==> src/rtl/bus_arbiter4_pkg.sv <==
// Shared definitions for the four-requester bus arbiter: requester count,
// index width and the FSM state encoding.
package bus_arbiter4_pkg;

  localparam int N_REQ = 4;
  localparam int IDX_W = 2;

  typedef enum logic [1:0] {
    ST_IDLE  = 2'd0,
    ST_GRANT = 2'd1,
    ST_TURN  = 2'd2
  } state_t;

endpackage

==> src/rtl/bus_arbiter4_rr_pick4.sv <==
// Combinational round-robin selector: the first requester found scanning
// upward from (last+1) mod 4 wins.
module rr_pick4
  import bus_arbiter4_pkg::*;
(
  input  logic [N_REQ-1:0] req,
  input  logic [IDX_W-1:0] last,
  output logic             valid,
  output logic [IDX_W-1:0] winner
);

  logic [IDX_W-1:0] cand;

  // NOTE: every output and temporary gets a default before the loop so no latch is inferred.
  always_comb begin
    valid  = 1'b0;
    winner = last;
    cand   = '0;
    for (int k = 1; k <= N_REQ; k++) begin
      // 2-bit arithmetic wraps 3->0, and k=4 lands back on last itself.
      cand = last + IDX_W'(k);
      if (!valid && req[cand]) begin
        valid  = 1'b1;
        winner = cand;
      end
    end
  end

endmodule

==> src/rtl/bus_arbiter4.sv <==
// Four-way round-robin bus arbiter with tenure-limited preemption and a
// one-cycle all-zero turnaround between successive grants.
module bus_arbiter4
  import bus_arbiter4_pkg::*;
#(
  parameter int unsigned MAX_HOLD = 8
) (
  input  logic             clk,
  input  logic             rst,
  input  logic [N_REQ-1:0] req,
  output logic [N_REQ-1:0] gnt,
  output logic [IDX_W-1:0] owner,
  output logic             busy
);

  localparam logic [7:0] MAX_T = 8'(MAX_HOLD);

  state_t           state;
  logic [7:0]       tenure;
  logic [IDX_W-1:0] last;
  logic             pick_valid;
  logic [IDX_W-1:0] pick_winner;
  logic             others_waiting;

  rr_pick4 u_pick (
    .req    (req),
    .last   (last),
    .valid  (pick_valid),
    .winner (pick_winner)
  );

  assign others_waiting = |(req & ~gnt);

  // NOTE: all state and outputs are registered with non-blocking assignments only.
  always_ff @(posedge clk) begin
    if (rst) begin
      state  <= ST_IDLE;
      gnt    <= '0;
      busy   <= 1'b0;
      owner  <= '0;
      tenure <= '0;
      last   <= IDX_W'(N_REQ - 1);
    end else begin
      unique case (state)
        ST_IDLE, ST_TURN: begin
          gnt  <= '0;
          busy <= 1'b0;
          if (pick_valid) begin
            state  <= ST_GRANT;
            gnt    <= N_REQ'(1) << pick_winner;
            busy   <= 1'b1;
            owner  <= pick_winner;
            last   <= pick_winner;
            tenure <= 8'd1;
          end else begin
            state <= ST_IDLE;
          end
        end
        ST_GRANT: begin
          // Release or preempt; either way the bus goes idle for one turnaround cycle.
          if (!req[owner] || (tenure == MAX_T && others_waiting)) begin
            state <= ST_TURN;
            gnt   <= '0;
            busy  <= 1'b0;
          end else if (tenure < MAX_T) begin
            tenure <= tenure + 8'd1;
          end
        end
        default: begin
          state <= ST_IDLE;
          gnt   <= '0;
          busy  <= 1'b0;
        end
      endcase
    end
  end

endmodule

==> config.mk <==
export PLATFORM = asap7
export DESIGN_NAME = bus_arbiter4
export DESIGN_NICKNAME = d
export VERILOG_FILES = /design/src/rtl/bus_arbiter4_pkg.sv /design/src/rtl/bus_arbiter4_rr_pick4.sv /design/src/rtl/bus_arbiter4.sv
export SDC_FILE = /design/constraint.sdc
export NUM_CORES = 1
export LEC_CHECK = 0
export ABC_AREA = 1
export BUFFER_PORTS_ARGS = -buffer_cell BUFx2_ASAP7_75t_R
export CORE_MARGIN = 1.5
export CORE_UTILIZATION = 61
export CORNER = TC
export CTS_BUF_LIST = BUFx2_ASAP7_75t_R BUFx4_ASAP7_75t_R BUFx8_ASAP7_75t_R
export CTS_CLUSTER_DIAMETER = 15
export CTS_CLUSTER_SIZE = 16
export DETAILED_ROUTE_END_ITERATION = 10
export HOLD_SLACK_MARGIN = 10.0
export PLACE_DENSITY = 0.83
export SYNTH_ARGS = -nofsm -noshare
export SYNTH_HDL_FRONTEND = slang
export SYNTH_SLANG_ARGS = --single-unit
==> constraint.sdc <==
# times in ps, capacitances in fF
create_clock -name clk -period 380 [get_ports clk]
set_clock_uncertainty 15 [all_clocks]
set_input_delay 38 -clock clk [delete_from_list [all_inputs] [get_ports clk]]
set_output_delay 38 -clock clk [all_outputs]
set_load 5 [all_outputs]
Yosys cells after proc, flatten, opt, wreduce, memory -nomap -nowiden:

Index checks and enable logic that the tools add are counted.

* eq/ne operators: 7
* muxes and demuxes: 31
* order comparisons: 6
* reduce and logical (&&, ||, !) cells: 15
* bitwise gates (word level): 2
* add/subtract/negate cells: 4
* shift-type cells: 1

Operators with widths (count)
* 8-bit two-way mux: 3
* 8-bit case mux with 2 select lines: 1
* 2-bit by 3-bit < comparator with 1-bit output, second input constant: 5
* 1-bit two-way mux: 12
* 1-bit binary-select mux with 2-bit select: 5
* 2-bit two-way mux: 5
* 8-bit by 1-bit adder with 8-bit output, second input constant: 1
* 8-bit by 4-bit equality test with 1-bit output, second input constant: 1
* 8-bit by 4-bit < comparator with 1-bit output, second input constant: 1
* 4-bit two-way mux: 2
* 2-bit inequality test, second input constant: 4
* 4-bit case mux with 2 select lines: 1
* 2-bit adder, second input constant: 2
* 4-bit bitwise AND: 1
* 1-bit logical AND: 4
* 1-bit zero test: 4
* 4-bit inverter: 1
* 2-bit case mux with 2 select lines: 1
* 4-bit AND reduction: 1
* 4-bit OR reduction: 1
* 1-bit by 2-bit left shift with 4-bit output, first input constant: 1
* 2-bit by 1-bit adder with 2-bit output, second input constant: 1
* 2-bit by 1-bit equality test with 1-bit output, second input constant: 1
* 2-bit equality test, second input constant: 1
* other kinds (6): 6

* register bits: 19

Logic depth before layout (Yosys ltp):

Gate-level depths: netlist (run 1).

* depth after elaboration: 16
* gate-level depth with buffers: 11
* gate-level depth less buffers: 9

Cells and area by module:

Synthesis (run 1) repeated with hierarchy kept, for this count alone.

* cells, all modules: 168
* area, all modules: 19.975 um2

By module, submodules not included
* bus_arbiter4: cells an instance 126, area each 15.542 um2, times used 1
* rr_pick4: cells an instance 42, area each 4.432 um2, times used 1

Least setup slack after synthesis (run 1):

OpenSTA, ideal clock, no wires.

* path type: register to register
* from: register last[0]
* to: register tenure[4]
* buffers on the path: 1
* arrival time: 279.2 ps
* setup slack: 65.5 ps
* clock period less this slack: 314.5 ps
* required time: 344.7 ps
* stages on the path, launching flop included: 9
* cell sequence: DFFHQNx1 > BUFx12f > AND2x2 > NOR2x1 > NAND2x2 > OAI21x1 > INVx5 > AOI21x1 > AND3x2

* cells in the longest elaborated chain, start to end: 15

Ends and longest elaborated chain
* start, declared: RTL line bus_arbiter4.sv:20 `logic [IDX_W-1:0] last;`
* start signal, assigned: RTL line bus_arbiter4.sv:42 `last <= IDX_W'(N_REQ - 1);`
* start signal, assigned: RTL line bus_arbiter4.sv:53 `last <= pick_winner;`
* 2-bit by 1-bit adder with 2-bit output: RTL line bus_arbiter4_rr_pick4.sv:21 `cand = last + IDX_W'(k);`
* 1-bit binary-select mux with 2-bit select: RTL line bus_arbiter4_rr_pick4.sv:22 `if (!valid && req[cand]) begin`
* 1-bit two-way mux (not written as such): RTL line bus_arbiter4_rr_pick4.sv:22
* 1-bit two-way mux: RTL line bus_arbiter4_rr_pick4.sv:22
* 1-bit zero test: RTL line bus_arbiter4_rr_pick4.sv:22
* 1-bit logical AND: RTL line bus_arbiter4_rr_pick4.sv:22
* 1-bit two-way mux: RTL line bus_arbiter4_rr_pick4.sv:22
* 1-bit zero test: RTL line bus_arbiter4_rr_pick4.sv:22
* 1-bit logical AND: RTL line bus_arbiter4_rr_pick4.sv:22
* 1-bit two-way mux: RTL line bus_arbiter4_rr_pick4.sv:22
* 1-bit zero test: RTL line bus_arbiter4_rr_pick4.sv:22
* 1-bit logical AND: RTL line bus_arbiter4_rr_pick4.sv:22
* 1-bit two-way mux (*): RTL line bus_arbiter4_rr_pick4.sv:22
* 2-bit inequality test (no source line) (*)
* 4-bit AND reduction (no source line) (*)
* end signal, assigned: RTL line bus_arbiter4.sv:66 `tenure <= tenure + 8'd1;`
* end, declared: RTL line bus_arbiter4.sv:19 `logic [7:0] tenure;`

Mark *: on every way between the ends. The rest lies on a longest branch, timed or not. The select of a mux whose other input is x is not followed.
A chain may end at the register's enable or synchronous reset.

Final worst setup path (run 1):

* from: register last[0]
* to: register tenure[5]

The elaborated chain is that of the path after synthesis.

==> run_results.csv, run 1 <==
group,metric,value,unit
yosys,synth_cells,161,
routing,vias,1287,
sta,report.final.slew_viol_count,0,
power,p_comb_frac,0.668,
status,outcome,"complete, no violations",
cells_and_area,register_area,5.25,um^2
cells_and_area,multi_input_area,12.0,um^2
placement,placed_area,20.9,um^2
clock_network,clock_latency,46,ps
routing,viasPerCell,5.96,
setup_path,cp.arrival,347,ps
setup_path,critPathRequiredTime,398,ps
floorplan,io-pin-count,13,
yosys,synth_warnings,1,
floorplan,rows,20,
cells_and_area,drive_above_1_share,0.295,
setup_path,crit_fanout,17,
sta,tns,0,ps
global_routing,grt_pass1_wl,543,um
yosys,netlist_area,19.4,um^2
floorplan,die_area,74.5,um^2
cells_and_area,layout_commonest_cell,"NAND2x1",
clock_network,cts.sinks,18,
placement,io_buffers,12,
clock_network,cts-root-buf,"BUFx2",
global_routing,overflow,0,
sta,finalCritPeriodShare,0.864,
yosys,seq_area_frac_synth,0.271,
sta,rsz0062_at_grt,"no",
cells_and_area,stdcell_area,21.4,um^2
cells_and_area,nets,183,
power,switching_power,191,uW
power,p_sw_frac,0.508,
setup_path,path_class,"reg -> reg",
yosys,syn_area_per_cell,0.120,um^2
yosys,ys_async_sr_fraction,0,
placement,place.gp.congestion,0.488,
yosys,ys_seq_elements,18,
power,static-leakage-power,0.0168,uW
global_routing,grt_usage,0.0537,
sta,slew_headroom,0.682,
clock_network,cts_buffers,3,
global_routing,grt_start_max_net_pins,18,
power,p_seq_frac,0.241,
floorplan,dieWidth,8.63,um
sta,finalCriticalPeriod,328,ps
clock_network,cts.htree.levels,1,
floorplan,start_util,0.638,
routing,dr.pass1.iters,3,
routing,wire_per_inst,1.47,um
cells_and_area,area_growth,10.4,%
routing,drt_iter0_drc,16,
worst_hold_path,hold_path.class,"in -> reg",
cells_and_area,layout_common_cells,"NAND2x1, INVx1, DFFHQNx1, AOI21x1, BUFx2",
power,cellPowerDensity,17600,mW/mm^2
job,max_cap_violations,0,
floorplan,core_area,30.3,um^2
power,ir_drop,9.02,mV
setup_path,r2r_cells,8,
yosys,synth_fp_nets,167,
sta,tightestPinTransition,102,ps
sta,setup_viol,0,
sta,hold_violations,0,
routing,drt-total-wl,318,um
power,p_int,185,uW
clock_network,cts_tree,"done",
routing,antenna_left,0,
cells_and_area,n_antenna_cell,0,
global_routing,grt_pass1_vias,1303,
cells_and_area,n_fill_cell,157,
yosys,synth_ff_type,"DFFHQNx1",
setup_path,startpoint_type,"flip-flop",
worst_hold_path,hold-path-cell-count,3,
routing,route.detailed.drc,0,
clock_network,clk_pin_slew,33,ps
placement,dp_hpwl,271,um
floorplan,die_h,8.63,um
setup_path,end_kind,"flip-flop",
sta,fmax,3050,MHz
yosys,ys_types,30,
power,clockPowerShare,0.092,
clock_network,cts_buffer_depth,2,
-- metrics by stage --
| step | total power (uW) | instances | hold WS, ps | util | worst slack [ps] |
|---|---|---|---|---|---|
| after CTS | 378 | 216 | 13.8 | 0.705 | 51.7 |
| after floorplan | 328 | 161 | 39.9 | - | 65.5 |
| after global routing | 390 | 216 | 13.7 | 0.705 | 40.4 |
| after detailed placement | 345 | 211 | 42.3 | 0.689 | 53.5 |
| after global placement | 341 | 211 | 42.0 | 0.689 | 58.4 |
| final | 376 | 216 | 13.6 | 0.705 | 51.8 |
-- path summary, 6_finish.rpt --
kind / to / slack, ps / from
min: tenure[2] / 14 / rst
max reg2reg: tenure[5] / 52 / last[0]
max: tenure[5] / 52 / last[0]
min reg2reg: tenure[3] / 41 / tenure[3]
-- registers in the layout, indices dropped and copies added, names as in the netlist --
name	cells
busy	1
gnt	4
last	2
owner	2
state	1
tenure	8
-- logic make-up (layout without fill, tap and decap cells) --
kind of cell,after synthesis,in the layout,synth area share
buffers and inverters,31,46,0.108
AOI/OAI and AO/OA,41,41,0.255
xor gates and xnor gates,1,1,0.00828
DFF,18,18,0.271
and+or+nand+nor,70,70,0.358
-- cell usage after synthesis (4+ instances only) --
cell / instances / share of area
NAND2x1: 29 / 0.13
INVx1: 23 / 0.052
DFFHQNx1: 18 / 0.27
AOI21x1: 16 / 0.096
NOR2x1: 13 / 0.059
OAI21x1: 11 / 0.066
AND2x2: 7 / 0.032
OA21x2: 7 / 0.037
AND3x2: 4 / 0.021
NAND3x1: 4 / 0.033
-- metal layers --
| layer | wire (um) | GRT usage | vias up | part of all wire |
|---|---|---|---|---|
| M1 | - | - | 544 | - |
| M2 | 125 | 0.114 | 685 | 0.39 |
| M3 | 160 | 0.116 | 53 | 0.50 |
| M4 | 28 | 0.0220 | 5 | 0.088 |
| M5 | 4 | 0.00600 | 0 | 0.013 |
| M6 | 0 | 0 | 0 | 0 |
| M7 | 0 | 0 | - | 0 |
-- area by class of cell --
cell class,count,area share
clock buffers,4,0.0184
inverters,27,0.0662
multi-input cells,112,0.563
flip-flops and latches,18,0.246
well taps,40,0.0546
repair buffers,15,0.0525
-- power by group through the flow --
stage	registers, uW	clock network, uW	logic [uW]
global placement	93.2	0	248
floorplan	92.9	0	235
detailed placement	93.5	0	252
finish	90.6	34.6	251
global route	91.4	36.0	263
CTS	90.7	34.6	252
-- repair_timing --
action / in CTS / in global routing
hold endpoints to repair: 6 / 0
gates resized for setup: 0 / 0
hold buffers: 1 / 0
setup buffers: 0 / 0
-- critical path, cell delays in order (launching register included) --
cell      delay (ps)
DFFHQNx1          55
BUFx3             47
NOR2x1            30
NOR2x1            21
NAND2x2           17
OAI21x1           27
INVx5             18
AOI21x1           40
AND3x2            41
Power figures use the tool's default switching activity.
==> run 2, diff against run 1 <==
Settings changed: ABC_AREA 1 to default, CORE_UTILIZATION 61 to 63, PLACE_DENSITY 0.83 to 0.87.
Clock period 380 ps to 394 ps, I/O delays scaled along.
==> run 2 against run 1 <==
Compared with the run above:
- power fell by 65%
- synthesized cell count fell by 38%
- critical path depth fell by 2
- fmax rose by 12%
- critical endpoint is now tenure[2]
==> run_results.csv, run 2 <==
group,metric,value,unit
setup_path,r2r_cells,6,
routing,vias,942,
global_routing,grt_start_max_net_pins,11,
clock_network,cts_buffers,3,
clock_network,clock_latency,46,ps
cells_and_area,drive_above_1_share,0.322,
floorplan,core_area,19.4,um^2
global_routing,grt_usage,0.0522,
setup_path,path_class,"reg -> reg",
setup_path,crit_chain,"AND4x2, AND5x1, AOI211x1, AND5x1, XNOR2x1, AND2x4",
routing,dr_wl_m3,102,um
yosys,ys_async_sr_fraction,0,
setup_path,crit_fanout,5,
global_routing,grt_pass1_wl,394,um
yosys,synth_ff_type,"DFFHQNx1",
sta,finalCriticalPeriod,292,ps
global_routing,overflow,0,
yosys,seq_area_frac_synth,0.407,
placement,dp_cells,142,
routing,wl_m4,29,um
sta,report.final.slew_viol_count,0,
routing,route.detailed.drc,0,
floorplan,die_area,56.6,um^2
routing,drt-m2-wl,91,um
cells_and_area,reg_top3,"tenure x8, gnt x4",
cells_and_area,n_antenna_cell,0,
power,ir_drop,3.43,mV
power,static-leakage-power,0.0118,uW
worst_hold_path,hold-path-cell-count,3,
setup_path,crit_buf_inv,0,
yosys,synth_warnings,1,
yosys,synth_cells,100,
clock_network,clk_pin_slew,31,ps
sta,tightestPinTransition,68.5,ps
yosys,yosys-top-cells-area,"DFFHQNx1, NAND2x1, INVx1",
yosys,synth.largest_area_cell,"DFFHQNx1",
clock_network,cts_buffer_depth,2,
placement,dp_hpwl,172,um
sta,hold_violations,0,
worst_hold_path,hold_path_startpoint,"rst",
yosys,ys_seq_elements,18,
global_routing,grt_pass1_vias,905,
sta,slew_headroom,0.786,
routing,drt-total-wl,228,um
floorplan,start_util,0.666,
sta,setup_viol,0,
setup_path,reg2reg_to,"tenure[2]",
routing,dr.pass1.iters,2,
clock_network,cts_setup_buffers,0,
cells_and_area,area_growth,16.5,%
setup_path,startpoint_type,"flip-flop",
yosys,synth.most_common_cell,"DFFHQNx1",
worst_hold_path,min_to,"busy",
setup_path,r2r_start,"tenure[4]",
setup_path,path_common_cell,"AND5x1",
yosys,ys_types,26,
clock_network,cts_hold_buf,1,
sta,tns,0,ps
setup_path,slowest_delay,61,ps
floorplan,die_h,7.53,um
clock_network,cts.sinks,18,
setup_path,crit_slowest_cell,"DFFHQNx1",
job,max_cap_violations,0,
yosys,synth_fp_nets,106,
setup_path,critPathRequiredTime,417,ps
clock_network,cts-root-buf,"BUFx2",
clock_network,cts_tree,"done",
floorplan,io-pin-count,13,
cells_and_area,largest_reg_flops,8,
clock_network,cts.htree.levels,1,
setup_path,path_delay_family,"simple AND/OR/NAND/NOR gates",
worst_hold_path,hold_path.class,"in -> reg",
routing,antenna_left,0,
routing,wire_per_inst,1.55,um
cells_and_area,layout.cells.non_filler,147,
yosys,yosys-top-cells-count,"DFFHQNx1, INVx1, NAND2x1",
cells_and_area,layout_commonest_cell,"DFFHQNx1",
cells_and_area,regMostFlops,"tenure",
yosys,synthDominantCellAreaShare,0.407,
sta,fmax,3420,MHz
sta,finalCritPeriodShare,0.742,
floorplan,rows,16,
status,outcome,"complete, no violations",
placement,place.gp.congestion,0.487,
placement,placed_area,14.6,um^2
power,cellPowerDensity,8790,mW/mm^2
cells_and_area,nets,122,
cells_and_area,stdcell_area,15.0,um^2
yosys,syn_area_per_cell,0.129,um^2
routing,drt_iter0_drc,20,
placement,io_buffers,12,
cells_and_area,layout_common_cells,"DFFHQNx1, INVx1, BUFx2, NAND2x1",
setup_path,cp.arrival,315,ps
clock_network,cts-resized-gates,0,
setup_path,end_kind,"flip-flop",
sta,rsz0062_at_grt,"no",
setup_path,r2r_slack,102,ps
yosys,netlist_area,12.9,um^2
routing,viasPerCell,6.41,
floorplan,dieWidth,7.53,um
==> run 2: cell types whose count changed in the layout (fill, tap and decap cells not counted), sizes merged, moves of 6 or more <==
cell | before | now
AO21 | 0 | 6
INV | 27 | 16
OAI21 | 11 | 1
NOR2 | 15 | 5
NAND2 | 31 | 10
AOI21 | 16 | 3
==> run 2: final cells by class <==
type,instances,area (um^2)
clock buffers,4,0.394
fillers,110,4.33
inverters,16,0.700
multi-input cells,64,6.81
flip-flops and latches,18,5.25
well taps,32,0.933
repair buffers,13,0.948
==> run 2: through the flow <==
stage | worst slack (ps) | total power (uW) | hold slack (ps) | util
4_1_cts | 101 | 132 | 10.5 | 0.776
6_report | 102 | 132 | 10.3 | 0.776
3_5_place_dp | 98.6 | 101 | 39.3 | 0.752
2_1_floorplan | 109 | 94.4 | 19.1 | -
5_1_grt | 94.3 | 136 | 11.2 | 0.776
3_3_place_gp | 101 | 101 | 39.0 | 0.752
==> run 2: worst register-to-register path, delay by kind of cell, from the launching register on <==
family / cells / stage delay (ps)
xor gates and xnor gates: 1 / 15
AOI/OAI and AO/OA: 1 / 39
DFF: 1 / 61
and+or+nand+nor: 4 / 155
==> run 2: worst max-delay path by stage <==
stage                   start   endpoint  slack, ps  depth (start not counted)
global placement       req[1]  tenure[2]        101                          7
detailed placement     req[1]  tenure[2]         99                          7
finish              tenure[4]  tenure[2]        102                          6
global route        tenure[5]  tenure[2]         94                          6
CTS                 tenure[4]  tenure[2]        101                          6
floorplan            owner[0]  tenure[2]        109                          6
==> run 2: per-layer routing <==
metal / up-vias / part of all wire / track usage
M7: - / 0 / 0
M3: 68 / 0.45 / 0.0952
M6: 0 / 0 / 0
M2: 493 / 0.40 / 0.119
M1: 374 / - / -
M4: 7 / 0.13 / 0.0244
M5: 0 / 0.022 / 0.0182
==> run 2: power breakdown <==
group | internal [uW] | switching [uW] | leakage [uW]
clock | 16.3 | 16.8 | 0.000443
sequential | 59.4 | 3.89 | 0.00400
combinational | 14.5 | 21.2 | 0.00738
==> run 2: kinds of logic after synthesis <==
group	Yosys count	share of synthesized area
AOI/OAI and AO/OA	27	0.250
and+or+nand+nor	36	0.264
xor gates and xnor gates	1	0.0136
DFF	18	0.407
buffers and inverters	18	0.0655
